The PDK used here is ASAP7 with modified .lib files: the timing, capacitance and power values were changed, while the .lef, .gds and wire RC files are unchanged. All results below are for the modified .lib, and differ from what the original PDK gives.

File: src/rtl/key_bank_pkg.sv
// Shared types and constants for the key bank: FSM state encoding,
// byte width and the bytes-per-key helper.
package key_bank_pkg;

    localparam int BYTE_W = 8;

    typedef enum logic [1:0] {
        ST_IDLE   = 2'd0,
        ST_LOAD   = 2'd1,
        ST_COMMIT = 2'd2
    } state_e;

    // Number of byte transfers needed to fill one key register.
    function automatic int bytes_per_key(input int key_w);
        return key_w / BYTE_W;
    endfunction

endpackage : key_bank_pkg

File: src/rtl/key_slot.sv
// One key register of the bank. Written only on commit, wiped by the
// synchronous clear, zeroed by the asynchronous reset.
module key_slot
    import key_bank_pkg::*;
#(
    parameter int KEY_W = 64
) (
    input  logic             clk,
    input  logic             n_rst,
    input  logic             clr_i,
    input  logic             we_i,
    input  logic [KEY_W-1:0] d_i,
    output logic [KEY_W-1:0] q_o
);

    logic [KEY_W-1:0] key_q;
    logic [KEY_W-1:0] key_d;

    // Next value: clear wins over write, otherwise hold.
    always_comb begin
        key_d = key_q;
        if (clr_i) begin
            key_d = '0;
        end else if (we_i) begin
            key_d = d_i;
        end
    end

    // Key storage register.
    always_ff @(posedge clk or negedge n_rst) begin
        if (!n_rst) begin
            key_q <= '0;
        end else begin
            key_q <= key_d;
        end
    end

    assign q_o = key_q;

endmodule : key_slot

File: src/rtl/key_bank.sv
// Bank of NUM_KEYS key registers loaded byte-serially (MSB first) from the
// I2C byte stream. A load stages all bytes in a shift register and writes
// the target slot in a single COMMIT cycle, so a slot never shows a
// partially loaded key. key_valid marks slots holding a committed key.
//
// Byte handshake: a byte is transferred on a rising edge where
// byte_valid && byte_ready. byte_ready is high only in LOAD and is forced
// low while clear is high; byte_valid may drop for any number of cycles.
module key_bank
    import key_bank_pkg::*;
#(
    parameter  int NUM_KEYS = 3,
    parameter  int KEY_W    = 64,
    localparam int IDX_W    = $clog2(NUM_KEYS)
) (
    input  logic                clk,
    input  logic                n_rst,
    input  logic                load_start,
    input  logic [IDX_W-1:0]    load_idx,
    input  logic [7:0]          byte_in,
    input  logic                byte_valid,
    output logic                byte_ready,
    input  logic                clear,
    input  logic [IDX_W-1:0]    rd_sel,
    output logic [KEY_W-1:0]    key_out,
    output logic [NUM_KEYS-1:0] key_valid,
    output logic                busy,
    output logic                load_done,
    output logic                err,
    output logic [1:0]          dbg_state
);

    localparam int                BPK        = bytes_per_key(KEY_W);
    localparam int                CNT_W      = $clog2(BPK) + 1;
    localparam logic [CNT_W-1:0]  LAST_CNT   = CNT_W'(BPK - 1);
    localparam logic [IDX_W:0]    NUM_KEYS_W = (IDX_W + 1)'(NUM_KEYS);

    state_e                state_q, state_d;
    logic [IDX_W-1:0]      idx_q, idx_d;
    logic [CNT_W-1:0]      cnt_q, cnt_d;
    logic [KEY_W-1:0]      stage_q, stage_d;
    logic [NUM_KEYS-1:0]   valid_q, valid_d;
    logic                  err_q, err_d;
    logic                  commit;
    logic                  accept;

    logic [KEY_W-1:0]      slot_val [NUM_KEYS];

    // FSM next state, staging shift, byte counter, valid flags and error pulse.
    always_comb begin
        state_d = state_q;
        idx_d   = idx_q;
        cnt_d   = cnt_q;
        stage_d = stage_q;
        valid_d = valid_q;
        err_d   = 1'b0;
        commit  = 1'b0;
        accept  = 1'b0;
        if (clear) begin
            // Wipe everything and abort any load in flight.
            state_d = ST_IDLE;
            cnt_d   = '0;
            stage_d = '0;
            valid_d = '0;
        end else begin
            unique case (state_q)
                ST_IDLE: begin
                    if (load_start) begin
                        if ({1'b0, load_idx} < NUM_KEYS_W) begin
                            idx_d            = load_idx;
                            valid_d[load_idx] = 1'b0;
                            cnt_d            = '0;
                            state_d          = ST_LOAD;
                        end else begin
                            err_d = 1'b1;
                        end
                    end
                end
                ST_LOAD: begin
                    // A new request while loading is rejected, the load carries on.
                    if (load_start) begin
                        err_d = 1'b1;
                    end
                    if (byte_valid) begin
                        accept  = 1'b1;
                        stage_d = {stage_q[KEY_W-BYTE_W-1:0], byte_in};
                        cnt_d   = cnt_q + 1'b1;
                        if (cnt_q == LAST_CNT) begin
                            state_d = ST_COMMIT;
                        end
                    end
                end
                ST_COMMIT: begin
                    commit         = 1'b1;
                    valid_d[idx_q] = 1'b1;
                    cnt_d          = '0;
                    state_d        = ST_IDLE;
                end
                default: begin
                    state_d = ST_IDLE;
                end
            endcase
        end
    end

    // Control and staging registers.
    always_ff @(posedge clk or negedge n_rst) begin
        if (!n_rst) begin
            state_q <= ST_IDLE;
            idx_q   <= '0;
            cnt_q   <= '0;
            stage_q <= '0;
            valid_q <= '0;
            err_q   <= 1'b0;
        end else begin
            state_q <= state_d;
            idx_q   <= idx_d;
            cnt_q   <= cnt_d;
            stage_q <= stage_d;
            valid_q <= valid_d;
            err_q   <= err_d;
        end
    end

    // Key registers: only the committing slot is written.
    for (genvar g = 0; g < NUM_KEYS; g++) begin : g_slot
        key_slot #(
            .KEY_W (KEY_W)
        ) u_slot (
            .clk   (clk),
            .n_rst (n_rst),
            .clr_i (clear),
            .we_i  (commit && (idx_q == IDX_W'(g))),
            .d_i   (stage_q),
            .q_o   (slot_val[g])
        );
    end

    // Read mux; an out-of-range select reads as zero.
    always_comb begin
        key_out = '0;
        for (int i = 0; i < NUM_KEYS; i++) begin
            if (rd_sel == IDX_W'(i)) begin
                key_out = slot_val[i];
            end
        end
    end

    assign byte_ready = (state_q == ST_LOAD) && !clear;
    assign busy       = (state_q != ST_IDLE);
    assign load_done  = (state_q == ST_COMMIT) && !clear;
    assign err        = err_q;
    assign key_valid  = valid_q;
    assign dbg_state  = state_q;

    // accept mirrors the handshake for anyone probing the design.
    logic unused_accept;
    assign unused_accept = accept;

endmodule : key_bank

File: config.mk
export PLATFORM = asap7
export DESIGN_NAME = key_bank
export DESIGN_NICKNAME = d
export VERILOG_FILES = /design/src/rtl/key_bank_pkg.sv /design/src/rtl/key_slot.sv /design/src/rtl/key_bank.sv
export SDC_FILE = /design/constraint.sdc
export NUM_CORES = 1
export LEC_CHECK = 0
export ABC_AREA = 0
export BUFFER_PORTS_ARGS = -buffer_cell BUFx2_ASAP7_75t_R
export CORE_MARGIN = 1
export CORE_UTILIZATION = 45
export CORNER = WC
export DETAILED_ROUTE_END_ITERATION = 6
export SLEW_MARGIN = 20
export SYNTH_ARGS = -nofsm -noshare
export SYNTH_HDL_FRONTEND = slang
export SYNTH_HIERARCHICAL = 1
export SYNTH_MINIMUM_KEEP_SIZE = 0
export SYNTH_SLANG_ARGS = --single-unit
export TNS_END_PERCENT = 50
export WC_NLDM_LIB_FILES = /design/modified/asap7sc7p5t_AO_RVT_SS_nldm_211120.lib /design/modified/asap7sc7p5t_INVBUF_RVT_SS_nldm_220122.lib /design/modified/asap7sc7p5t_OA_RVT_SS_nldm_211120.lib /design/modified/asap7sc7p5t_SIMPLE_RVT_SS_nldm_211120.lib /design/modified/asap7sc7p5t_SEQ_RVT_SS_nldm_220123.lib
File: constraint.sdc
# times in ps, capacitances in fF
create_clock -name clk -period 1065 [get_ports clk]
set_input_delay 53.25 -clock clk [delete_from_list [all_inputs] [get_ports clk]]
set_output_delay 53.25 -clock clk [all_outputs]
set_load 1 [all_outputs]
File: asap7_excerpts/config.mk
# Excerpt of asap7/config.mk
# A value set with ?= is a default, which the design's own settings replace.
export DONT_USE_CELLS          = *x1p*_ASAP7* *xp*_ASAP7*
export DONT_USE_CELLS          += SDF* ICG*
export MIN_ROUTING_LAYER       ?= M2
export MIN_CLK_ROUTING_LAYER   ?= M4
export MAX_ROUTING_LAYER       ?= M7
File: asap7_excerpts/tech.lef
# Excerpt of asap7/lef/asap7_tech_1x_201209.lef
LAYER M2
  TYPE ROUTING ;
  DIRECTION HORIZONTAL ;
  WIDTH 0.018 ;
  PITCH 0.045 0.036 ;
END M2
LAYER M3
  TYPE ROUTING ;
  DIRECTION VERTICAL ;
  PITCH 0.036 ;
  WIDTH 0.018 ;
END M3
LAYER M4
  TYPE ROUTING ;
  DIRECTION HORIZONTAL ;
  PITCH 0.048 ;
  WIDTH 0.024 ;
END M4
LAYER M5
  TYPE ROUTING ;
  DIRECTION VERTICAL ;
  PITCH 0.048 ;
  WIDTH 0.024 ;
END M5
LAYER M6
  TYPE ROUTING ;
  DIRECTION HORIZONTAL ;
  PITCH 0.064 ;
  WIDTH 0.032 ;
END M6
LAYER M7
  TYPE ROUTING ;
  DIRECTION VERTICAL ;
  PITCH 0.064 ;
  WIDTH 0.032 ;
  TYPE ROUTING ;
  DIRECTION VERTICAL ;
END M7
# Excerpt of asap7/lef/asap7sc7p5t_28_R_1x_220121a.lef
SITE asap7sc7p5t
  CLASS CORE ;
  SIZE 0.054 BY 0.270 ;
END asap7sc7p5t
File: asap7_excerpts/setRC.tcl
# Excerpt of asap7/setRC.tcl
# Resistance in kohm and capacitance in fF, per um of wire. Final timing uses extracted values instead.
set_layer_rc -layer M2 -resistance 4.62311E-02 -capacitance 1.84542E-01
set_layer_rc -layer M3 -resistance 3.63251E-02 -capacitance 1.53955E-01
set_layer_rc -layer M4 -resistance 2.03083E-02 -capacitance 1.89434E-01
set_layer_rc -layer M5 -resistance 1.93005E-02 -capacitance 1.71593E-01
set_layer_rc -layer M6 -resistance 1.18619E-02 -capacitance 1.76146E-01
set_layer_rc -layer M7 -resistance 1.25311E-02 -capacitance 1.47030E-01
set_wire_rc -signal -resistance 3.23151E-02 -capacitance 1.73323E-01
set_wire_rc -clock -resistance 5.13971E-02 -capacitance 1.44549E-01
File: asap7_excerpts/modified/cells.lib
/* modified .lib: these are not the original PDK's values */
/* An excerpt, not the whole library; the values are the modified ones that the flow read. Cells:
   for some kinds of gate, the type with the most instances after synthesis. Some cells of the worst
   setup path after synthesis are included. Delay tables are given for some arcs of that path, cut
   to the rows and columns near its slews and loads. Further tables are examples, with their first
   few index points only. Units and nominal conditions, the same in each file, are given once. Other
   cells, attributes and tables are omitted. */
/* /design/modified/asap7sc7p5t_AO_RVT_SS_nldm_211120.lib (modified) */
library (asap7sc7p5t_AO_RVT_SS_nldm_211120) {
  delay_model : table_lookup;
  capacitive_load_unit (1,ff);
  leakage_power_unit : "1pW";
  time_unit : "1ps";
  voltage_unit : "1V";
  nom_voltage : 0.63;
  lu_table_template (delay_template_7x7_x1) {
    variable_1 : input_net_transition;
    variable_2 : total_output_net_capacitance;
  }
  power_lut_template (power_template_7x7_x1) {
    variable_1 : input_transition_time;
    variable_2 : total_output_net_capacitance;
  }
  cell (AOI21x1_ASAP7_75t_R) {
    area : 0.11664;
    leakage_power () {
      value : 1736.42;
    }
    pin (Y) {
      direction : output;
      function : "(!A1 * !B) + (!A2 * !B)";
      timing () {
        related_pin : "A1";
        timing_sense : negative_unate;
        timing_type : combinational;
        cell_rise (delay_template_7x7_x1) {
          index_1 ("10, 20, 40");
          index_2 ("0.36, 0.72, 1.44");
          values ( \
            "17.8651, 21.2078, 27.69", \
            "20.9026, 24.4085, 30.9249", \
            "24.7563, 29.0828, 36.722" \
          );
        }
      }
      internal_power () {
        related_pin : "B";
        when : "(!A1 * !A2)";
        rise_power (power_template_7x7_x1) {
          index_1 ("5, 10");
          index_2 ("0.36, 0.72, 1.44");
          values ( \
            "0.260848, 0.264042, 0.267149", \
            "0.256352, 0.258046, 0.262443" \
          );
        }
      }
    }
    pin (A1) {
      direction : input;
      capacitance : 1.16328;
    }
    pin (A2) {
      direction : input;
      capacitance : 1.00045;
    }
    pin (B) {
      direction : input;
      capacitance : 1.20498;
    }
  }
}
/* /design/modified/asap7sc7p5t_INVBUF_RVT_SS_nldm_220122.lib (modified) */
library (asap7sc7p5t_INVBUF_RVT_SS_nldm_211120) {
  lu_table_template (delay_template_7x7_x1) {
    variable_1 : input_net_transition;
    variable_2 : total_output_net_capacitance;
  }
  cell (BUFx2_ASAP7_75t_R) {
    area : 0.0729;
    leakage_power () {
      value : 1414.43;
    }
    pin (Y) {
      direction : output;
      function : "A";
    }
    pin (A) {
      direction : input;
      capacitance : 0.541955;
    }
  }
  cell (BUFx5_ASAP7_75t_R) {
    area : 0.11664;
    pin (Y) {
      direction : output;
      function : "A";
      timing () {
        related_pin : "A";
        timing_sense : positive_unate;
        timing_type : combinational;
        cell_rise (delay_template_7x7_x1) {
          index_1 ("20, 40, 80");
          index_2 ("2.88, 5.76, 11.52");
          values ( \
            "43.5716, 49.7219, 60.1179", \
            "52.9476, 59.0473, 69.5973", \
            "68.55, 74.858, 85.569" \
          );
        }
      }
    }
    pin (A) {
      direction : input;
      capacitance : 0.62864;
    }
  }
  cell (INVx1_ASAP7_75t_R) {
    area : 0.04374;
    leakage_power () {
      value : 756.659;
    }
    pin (Y) {
      direction : output;
      function : "!A";
    }
    pin (A) {
      direction : input;
      capacitance : 0.64243;
    }
  }
  cell (INVx2_ASAP7_75t_R) {
    area : 0.05832;
    pin (Y) {
      direction : output;
      function : "!A";
      timing () {
        related_pin : "A";
        timing_sense : negative_unate;
        timing_type : combinational;
        cell_rise (delay_template_7x7_x1) {
          index_1 ("20, 40");
          index_2 ("2.88, 5.76");
          values ( \
            "28.6953, 42.4297", \
            "38.5435, 53.5235" \
          );
        }
      }
    }
    pin (A) {
      direction : input;
      capacitance : 1.23139;
    }
  }
}
/* /design/modified/asap7sc7p5t_OA_RVT_SS_nldm_211120.lib (modified) */
library (asap7sc7p5t_OA_RVT_SS_nldm_211120) {
  lu_table_template (delay_template_7x7_x1) {
    variable_1 : input_net_transition;
    variable_2 : total_output_net_capacitance;
  }
  cell (OAI22x1_ASAP7_75t_R) {
    area : 0.1458;
    leakage_power () {
      value : 1855.03;
    }
    pin (Y) {
      direction : output;
      function : "(!A1 * !A2) + (!B1 * !B2)";
      timing () {
        related_pin : "A1";
        timing_sense : negative_unate;
        timing_type : combinational;
        cell_rise (delay_template_7x7_x1) {
          index_1 ("5, 10");
          index_2 ("0.72, 1.44");
          values ( \
            "18.8327, 24.6606", \
            "20.2919, 26.1833" \
          );
        }
      }
    }
    pin (A1) {
      direction : input;
      capacitance : 0.946918;
    }
    pin (A2) {
      direction : input;
      capacitance : 1.0798;
    }
    pin (B1) {
      direction : input;
      capacitance : 0.864167;
    }
    pin (B2) {
      direction : input;
      capacitance : 0.996931;
    }
  }
}
/* /design/modified/asap7sc7p5t_SIMPLE_RVT_SS_nldm_211120.lib (modified) */
library (asap7sc7p5t_SIMPLE_RVT_SS_nldm_211120) {
  lu_table_template (delay_template_7x7_x1) {
    variable_1 : input_net_transition;
    variable_2 : total_output_net_capacitance;
  }
  power_lut_template (power_template_7x7_x1) {
    variable_1 : input_transition_time;
    variable_2 : total_output_net_capacitance;
  }
  cell (AND2x2_ASAP7_75t_R) {
    area : 0.08748;
    leakage_power () {
      value : 1716.43;
    }
    pin (Y) {
      direction : output;
      function : "(A * B)";
    }
    pin (A) {
      direction : input;
      capacitance : 0.434071;
    }
    pin (B) {
      direction : input;
      capacitance : 0.475676;
    }
  }
  cell (AND3x1_ASAP7_75t_R) {
    area : 0.08748;
    pin (Y) {
      direction : output;
      function : "(A * B * C)";
      timing () {
        related_pin : "C";
        timing_sense : positive_unate;
        timing_type : combinational;
        cell_rise (delay_template_7x7_x1) {
          index_1 ("20, 40");
          index_2 ("2.88, 5.76");
          values ( \
            "64.8209, 87.7847", \
            "69.3913, 92.358" \
          );
        }
      }
    }
    pin (A) {
      direction : input;
      capacitance : 0.532208;
    }
    pin (B) {
      direction : input;
      capacitance : 0.495799;
    }
    pin (C) {
      direction : input;
      capacitance : 0.495033;
    }
  }
  cell (NAND2x1_ASAP7_75t_R) {
    area : 0.08748;
    leakage_power () {
      value : 1234.08;
    }
    pin (Y) {
      direction : output;
      function : "(!A) + (!B)";
      timing () {
        related_pin : "B";
        timing_sense : negative_unate;
        timing_type : combinational;
        cell_fall (delay_template_7x7_x1) {
          index_1 ("20, 40");
          index_2 ("0.72, 1.44, 2.88");
          values ( \
            "13.6523, 17.3212, 23.6727", \
            "17.6222, 22.6604, 30.5918" \
          );
        }
      }
      internal_power () {
        related_pin : "B";
        rise_power (power_template_7x7_x1) {
          index_1 ("5, 10");
          index_2 ("0.72, 1.44");
          values ( \
            "0.173414, 0.178838", \
            "0.166292, 0.173084" \
          );
        }
      }
    }
    pin (A) {
      direction : input;
      capacitance : 0.91565;
    }
    pin (B) {
      direction : input;
      capacitance : 0.9152;
    }
  }
  cell (NOR2x1_ASAP7_75t_R) {
    area : 0.08748;
    leakage_power () {
      value : 1650.09;
    }
    pin (Y) {
      direction : output;
      function : "(!A * !B)";
      timing () {
        related_pin : "A";
        timing_sense : negative_unate;
        timing_type : combinational;
        cell_rise (delay_template_7x7_x1) {
          index_1 ("5, 10");
          index_2 ("0.72, 1.44, 2.88");
          values ( \
            "19.8015, 26.4046, 39.4668", \
            "22.1191, 28.7712, 41.887" \
          );
        }
      }
    }
    pin (A) {
      direction : input;
      capacitance : 0.789772;
    }
    pin (B) {
      direction : input;
      capacitance : 0.802749;
    }
  }
  cell (OR2x2_ASAP7_75t_R) {
    area : 0.08748;
    leakage_power () {
      value : 2062.35;
    }
    pin (Y) {
      direction : output;
      function : "(A) + (B)";
      timing () {
        related_pin : "A";
        timing_sense : positive_unate;
        timing_type : combinational;
        cell_rise (delay_template_7x7_x1) {
          index_1 ("5, 10");
          index_2 ("1.44, 2.88, 5.76");
          values ( \
            "26.2397, 31.577, 41.2373", \
            "28.1338, 33.4662, 43.1568" \
          );
        }
      }
    }
    pin (A) {
      direction : input;
      capacitance : 0.387888;
    }
    pin (B) {
      direction : input;
      capacitance : 0.399193;
    }
  }
  cell (TIEHIx1_ASAP7_75t_R) {
    area : 0.04374;
    leakage_power () {
      value : 1.34294;
    }
    pin (H) {
      direction : output;
      function : "1";
    }
  }
}
/* /design/modified/asap7sc7p5t_SEQ_RVT_SS_nldm_220123.lib (modified) */
library (asap7sc7p5t_SEQ_RVT_SS_nldm_220123) {
  lu_table_template (delay_template_7x7) {
    variable_1 : input_net_transition;
    variable_2 : total_output_net_capacitance;
  }
  power_lut_template (passive_power_template_7x1) {
    variable_1 : input_transition_time;
  }
  cell (DFFASRHQNx1_ASAP7_75t_R) {
    area : 0.37908;
    leakage_power () {
      value : 3684.04;
    }
    pin (QN) {
      direction : output;
      function : "IQN";
      timing () {
        related_pin : "CLK";
        timing_sense : non_unate;
        timing_type : rising_edge;
        cell_fall (delay_template_7x7) {
          index_1 ("5, 10");
          index_2 ("0.72, 1.44");
          values ( \
            "81.1488, 90.5954", \
            "82.9992, 92.4671" \
          );
        }
      }
    }
    pin (CLK) {
      direction : input;
      capacitance : 0.355865;
      internal_power () {
        when : "(!D * !RESETN * !SETN * !QN)";
        rise_power (passive_power_template_7x1) {
          index_1 ("5, 10, 20");
          values ( \
            "0.299298, 0.297081, 0.29357" \
          );
        }
      }
    }
    pin (D) {
      direction : input;
      capacitance : 0.432805;
    }
    pin (RESETN) {
      direction : input;
      capacitance : 0.5773;
    }
    pin (SETN) {
      direction : input;
      capacitance : 0.841656;
    }
    ff (IQN,IQNN) {
      clear : "!SETN";
      clocked_on : "CLK";
      next_state : "!D";
      preset : "!RESETN";
    }
  }
}
# results with the modified .lib
# --- Word level (Yosys, flattened, before mapping) ---
# Cells that the tools add are included.
# W data, S select, Z words.
totals:
  register_bits: 268
  out_inout_bits: 73
  word_cells: 92
op_classes:
  addsub: 1
  n_lt_le_gt_ge: 5
  n_eq_ne: 11
  muxes: 38
  n_bitwise: 4
  n_reduce_logical: 24
ops:
  columns: ["cell", "count"]
  rows:
  - ["$mux W64", 12]
  - ["$mux W4", 4]
  - ["$ne A3 B3 Y1 const B", 4]
  - ["$pmux W4 S3", 1]
  - ["$reduce_and A4 Y1", 3]
  - ["$reduce_bool A2 Y1", 6]
  - ["$mux W2", 5]
  - ["$mux W3", 3]
  - ["$mux W1", 8]
  - ["$logic_and A1 B1 Y1", 7]
  - ["$eq A2 B1 Y1 const B", 3]
  - ["$eq A2 B2 Y1 const B", 3]
  - ["$logic_not A2 Y1", 3]
  - ["$lt A2 B3 Y1 const B", 2]
  - ["$pmux W3 S2", 1]
  - ["$add A4 B1 Y4 const B", 1]
  - ["$demux W1 S2", 2]
  - ["$eq A4 B3 Y1 const B", 1]
  - ["$ge A2 B1 Y1 const B", 2]
  - ["$pmux W2 S2", 1]
  - ["$reduce_bool A4 Y1", 1]
  - ["$and A3 B3 Y3", 1]
  - ["$not A3 Y3", 1]
  - ["$or A3 B3 Y3", 1]
  - ["7 further kinds", 7]

# --- Depth between registers and ports, before layout ---
depth:
  word_depth: 10
  depth_mapped: 10
  depth_no_buf: 5

# --- Modules after synthesis ---
# The synthesis kept the hierarchy.
modules_own_cells:
  columns: ["module", "n_inst", "cells_per_inst", "area_each_um2", "seq_area_each_um2"]
  rows:
  - ["key_slot", 3, 342, 49.149, 24.261]
  - ["key_bank", 1, 529, 73.294, 28.810]

# --- Worst setup path after synthesis ---
# OpenSTA, ideal clock, no wires.
synth_timing:
  path_type: "register -> register"
  start: "reg state_q[1], in the netlist dbg_state[1]"
  end: "reg g_slot[0].u_slot.key_q[55]"
  setup_ps: 42.1
  arrival_time_ps: 491.4
  setup_slack_ps: 531.4
  stages_incl_launch_ff: 10
  synth_period_minus_slack_ps: 533.6
  cell_sequence: "DFFASRHQNx1 BUFx6f INVx2 AND3x1 BUFx3 AND3x1 BUFx5 BUFx6f NAND2x1 AOI21x1"
synth_via:
  elab_chain_cells: 5
synth_lines:
  columns: ["item", "line", "source"]
  rows:
  - ["start, declared", "key_bank.sv:38", "state_e state_q, state_d;"]
  - ["start signal, assigned", "key_bank.sv:116", "state_q <= state_d;"]
  - ["$eq A2 B2 Y1", "key_bank.sv:66", "unique case (state_q)"]
  - ["$mux W1", "key_bank.sv:66", null]
  - ["$mux W1", "key_bank.sv:59", "if (clear) begin"]
  - ["$logic_and A1 B1 Y1", "key_bank.sv:133", ".we_i (commit && (idx_q == IDX_W'(g))),"]
  - ["$reduce_bool A2 Y1 (no line)", null, null]
  - ["end signal, assigned", "key_slot.sv:34", "key_q <= key_d;"]
  - ["end, declared", "key_slot.sv:16", "logic [KEY_W-1:0] key_q;"]
# Every way passes these cells.
# A chain may end at the register's enable or synchronous reset.

# --- Worst setup path in the final report ---
layout_timing:
  start: "in rd_sel[1]"
  end: "out key_out[1]"
layout_via:
  elab_chain_cells: 4
layout_lines:
  columns: ["item", "line", "source"]
  rows:
  - ["start, declared", "key_bank.sv:24", "input logic [IDX_W-1:0] rd_sel,"]
  - ["$logic_not A2 Y1", "key_bank.sv:143", "if (rd_sel == IDX_W'(i)) begin"]
  - ["$mux W64 (2 in a row)", "key_bank.sv:143", null]
  - ["$mux W64 *", "key_bank.sv:143", null]
  - ["end, declared", "key_bank.sv:25", "output logic [KEY_W-1:0] key_out,"]
# Every way passes the cells marked *; elsewhere a longest branch is shown, timed or not.

# --- Cells and area after synthesis, for the excerpt's cell types ---
synth_cell_usage:
  columns: ["cell_type", "count", "area_um2"]
  rows:
  - ["INVx1", 280, 12.247]
  - ["DFFASRHQNx1", 268, 101.593]
  - ["NAND2x1", 197, 17.234]
  - ["AOI21x1", 193, 22.512]
  - ["OR2x2", 193, 16.884]
  - ["AND2x2", 69, 6.036]
  - ["OAI22x1", 62, 9.040]
  - ["BUFx2", 34, 2.479]
  - ["AND3x1", 8, 0.700]
  - ["TIEHIx1", 4, 0.175]
  - ["BUFx5", 3, 0.350]
  - ["INVx2", 2, 0.117]
  - ["NOR2x1", 1, 0.087]
  - ["types not in the excerpt (23)", 241, 31.289]
  - ["all cells", 1555, 220.741]

# --- Slew, load and delay along the worst setup path after synthesis ---
# OpenSTA, ideal clock, no wires.
synth_launch:
  path_type: "register -> register"
  launch_clock_arrival_ps: 0.0
synth_path_arcs:
  columns: ["cell_type", "arc", "edges", "in_slew_ps", "fanout", "load_cap_fF", "cell_delay_ps", "out_arrival_ps"]
  rows:
  - ["DFFASRHQNx1", "CLK -> QN", "rise -> fall", 0.0, 1, 1.20, 85.5, 85.5]
  - ["BUFx6f", "A -> Y", "fall -> fall", 41.9, 10, 6.34, 51.4, 137.0]
  - ["INVx2", "A -> Y", "fall -> rise", 23.9, 6, 4.17, 36.9, 173.8]
  - ["AND3x1", "B -> Y", "rise -> rise", 50.9, 1, 0.63, 52.5, 226.3]
  - ["BUFx3", "A -> Y", "rise -> rise", 23.9, 4, 2.49, 39.9, 266.2]
  - ["AND3x1", "C -> Y", "rise -> rise", 23.8, 2, 2.96, 66.3, 332.5]
  - ["BUFx5", "A -> Y", "rise -> rise", 61.9, 10, 5.59, 67.3, 399.8]
  - ["BUFx6f", "A -> Y", "rise -> rise", 34.0, 10, 9.15, 49.1, 449.0]
  - ["NAND2x1", "B -> Y", "rise -> fall", 36.0, 1, 1.16, 19.8, 468.8]
  - ["AOI21x1", "A1 -> Y", "fall -> rise", 25.4, 1, 0.43, 22.7, 491.4]
synth_path_end:
  arrival_time_ps: 491.4
  t_required_ps: 1022.9
  setup_slack_ps: 531.4

# results with the modified .lib
==> impl_results.md <==
- Run status: finished, final reports clean
- Setup violators final: 0
- Clock Skew: between 15 and 20 ps
- Post-DP Area: 231.3 µm²
- Post-synthesis compound-gate area fraction: a little over a fifth
- Tot GR Track Use: approximately 8.8%
- Initial drt markers: around 270
- Cts hold-fix bufs: 34
- RSZ-0062 raised after global routing: false
- Simple-gate area share of the yosys netlist: just under 20%
- Critical path arrival: 586 ps
- Vias/cell: between 6 and 7
- Post-DP HPWL: ~2600 µm
- Die H: ~24 µm
- Final std cell area, no fill: around 240 µm²
- Nature of the critical path endpoint: output pin
- Detailed Routing Iterations Pass 1: 3
- PortBufs: 89
- Post-synthesis xor/xnor area fraction: 0%
- P_leak: roughly 2500 nW
- Die outline width: around 24 µm
- Worst Hold Class: in2reg
- CTS root buffer: BUFx8
- Starting Density: 45.70%
- WS Path Type: in2out
- Gp weighted congestion: about 0.53
- Yosys cell types: 36
- Syn Inst Count: 1555
- Total number of vias: around 14000
- Largest net degree at the start of global routing: 129
- Post-CTS Setup Inserts: 0
- Worst Path Required: approximately 1000 ps
- Final #Nets: ~1900
- Routed wire per std cell: approximately 2.1 µm
- Worst VDD drop: roughly 1.5 mV
- Commonest non-fill, non-tap cell in the layout: INVx1
- Yosys reg bits: roughly 270
- CTS sink cnt: roughly 270
- Sequential-to-total area share from yosys stat: 46.02%
- Post-route setup TNS: 0 ps
- Wirelength, routed: 4264 µm
- PwrDens: between 1500 and 2000 nW/µm²
- IO Pins: 90
- Slew Limit Fails: 0
- Largest family of logic cells by synthesized area: compound AO/OA/AOI/OAI gates
- Mean post-synth cell area: ~0.14 µm²
- Layout cell share with drive strength beyond 1: about a quarter
- Startpoint type of the worst setup path: primary input
- CTS clk-pin slew, worst paths: roughly 29 ps
- Vias in the first global route: roughly 13000
- Skew-Pair Late Insertion Delay: around 160 ps
- Worst Max-Slew Pin Slew: 250.0 ps
- Post-route ant nets: 0
- Ys Warns: 35
- Max clock buf depth: 3
- Residual DRC count: 0
- CTS Buf Count: 16
- # H-tree levels: 1
- Final Hold Viols: 0
- Total gr overflow: 0
- Area Growth Syn to Fin: 9.485%
- Crit-path max FO: 22
- Synthesized-area fraction occupied by adder cells: 0%
- Commonest non-fill, non-tap cells in the layout: 279 x INVx1, 268 x DFFASRHQNx1, 268 x TIEHIx1
- Mapped Area: ~220 µm²
- Global-route wire length before repair: between 6000 and 7000 µm
- Max_cap viols: 0
- Period utilisation layout: ~60%
- CTS tree: done
- Row count: around 80
- Filler cell count: 2556
- Pwr Total: about 0.37 mW
- Fin crit period: approximately 640 ps
- Core area: between 400 and 500 µm²
- Diodes inserted: 0
- Max Freq: approximately 1600 MHz
- Normalized max-slew margin: between 20% and 30%
- Die Footprint: 583.1 µm²
-- power breakdown --
| group | switching [mW] | total, mW | internal [mW] |
|---|---|---|---|
| Clock | 0.0745 | 0.146 | 0.0714 |
| Combinational | 0.0265 | 0.0379 | 0.00948 |
| Sequential | 0.00256 | 0.186 | 0.183 |
-- cell usage after synthesis, drive strengths merged --
master,instances,area [µm²]
AND4,4,0.4666
AO22,64,8.398
NAND2,198,17.38
AND5,2,0.4082
AND2,69,6.036
AO32,1,0.1166
OR2,194,17.06
AND3,9,0.9040
AOI211,1,0.1750
AOI22,2,0.2916
AOI221,1,0.2041
TIEHI,4,0.1750
AOI21,193,22.51
OA21,2,0.2041
DFFASRHQN,268,101.6
AO221,1,0.1604
OA22,1,0.1458
OR4,1,0.1021
OAI22,62,9.040
BUF,109,15.19
NOR2,1,0.08748
OA211,3,0.3499
INV,283,12.55
AO21,74,6.488
OR3,8,0.6998
-- layer usage --
metal  global-route usage [%]  wire [µm]  vias up
M2                      21.95       1806     8046
M4                      1.442        286       64
M1                          -          -     5233
M5                      1.137         62        0
M6                          0          0        0
M7                          0          0        -
M3                      18.33       2110      531
-- kinds of logic after synthesis --
family          after synthesis
buf+inv                     392
flops                       268
other cells                   4
simple gates                486
compound gates              405
-- registers in the layout, indices dropped and copies added (netlist names) --
register and cells:
cnt_q 4, dbg_state 2, err 1, g_slot.u_slot/q_o 192
idx_q 2, key_valid 3, stage_q 64
-- path summary, 6_finish.rpt --
| path | from | end | slack, ps | depth (start not counted) |
|---|---|---|---|---|
| worst min-delay path | byte_in[6] | stage_q[6]$_DFFE_PN0P_ | 8 | 5 |
| worst max register to register | dbg_state[1]$_DFFE_PN0P_ | g_slot[2].u_slot/q_o[30]$_DFFE_PN0P_ | 426 | 7 |
| worst min register to register | stage_q[12]$_DFFE_PN0P_ | stage_q[20]$_DFFE_PN0P_ | 83 | 1 |
| max in group asynchronous | n_rst | g_slot[1].u_slot/q_o[32]$_DFFE_PN0P_ | 874 | 5 |
| min in group asynchronous | n_rst | g_slot[1].u_slot/q_o[7]$_DFFE_PN0P_ | 16 | 4 |
| worst max-delay path | rd_sel[1] | key_out[1] | 426 | 8 |
-- worst max-delay path, stage by stage --
cell    delay [ps]
BUFx3           68
INVx4           68
AND2x2          77
BUFx6f          54
BUFx6f          50
BUFx2           69
AO22x1          72
BUFx2           49
-- stage by stage --
stage	util (%)	cells	hold slack, ps	setup WS, ps
6_report	50.03	2050	8.219	425.5
5_1_grt	50.03	2050	0.1246	405.1
4_1_cts	49.58	2043	1.246	429.9
3_5_place_dp	47.88	1982	89.03	374.8
3_3_place_gp	47.78	1979	88.34	370.5
2_1_floorplan	-	1819	24.72	531.4
-- cell type report --
class / count / area (µm²) / share of cell area [%]
timing repair buffer: 151 / 14.13 / 5.846
clock inverter: 7 / 0.4228 / 0.1750
multi-input combinational: 891 / 91.23 / 37.75
tie: 268 / 11.72 / 4.850
inverter: 283 / 12.63 / 5.224
sequential: 268 / 101.6 / 42.04
clock buffer: 20 / 5.234 / 2.166
tap: 162 / 4.724 / 1.955
No activity file was read; power rests on OpenSTA's default activity.
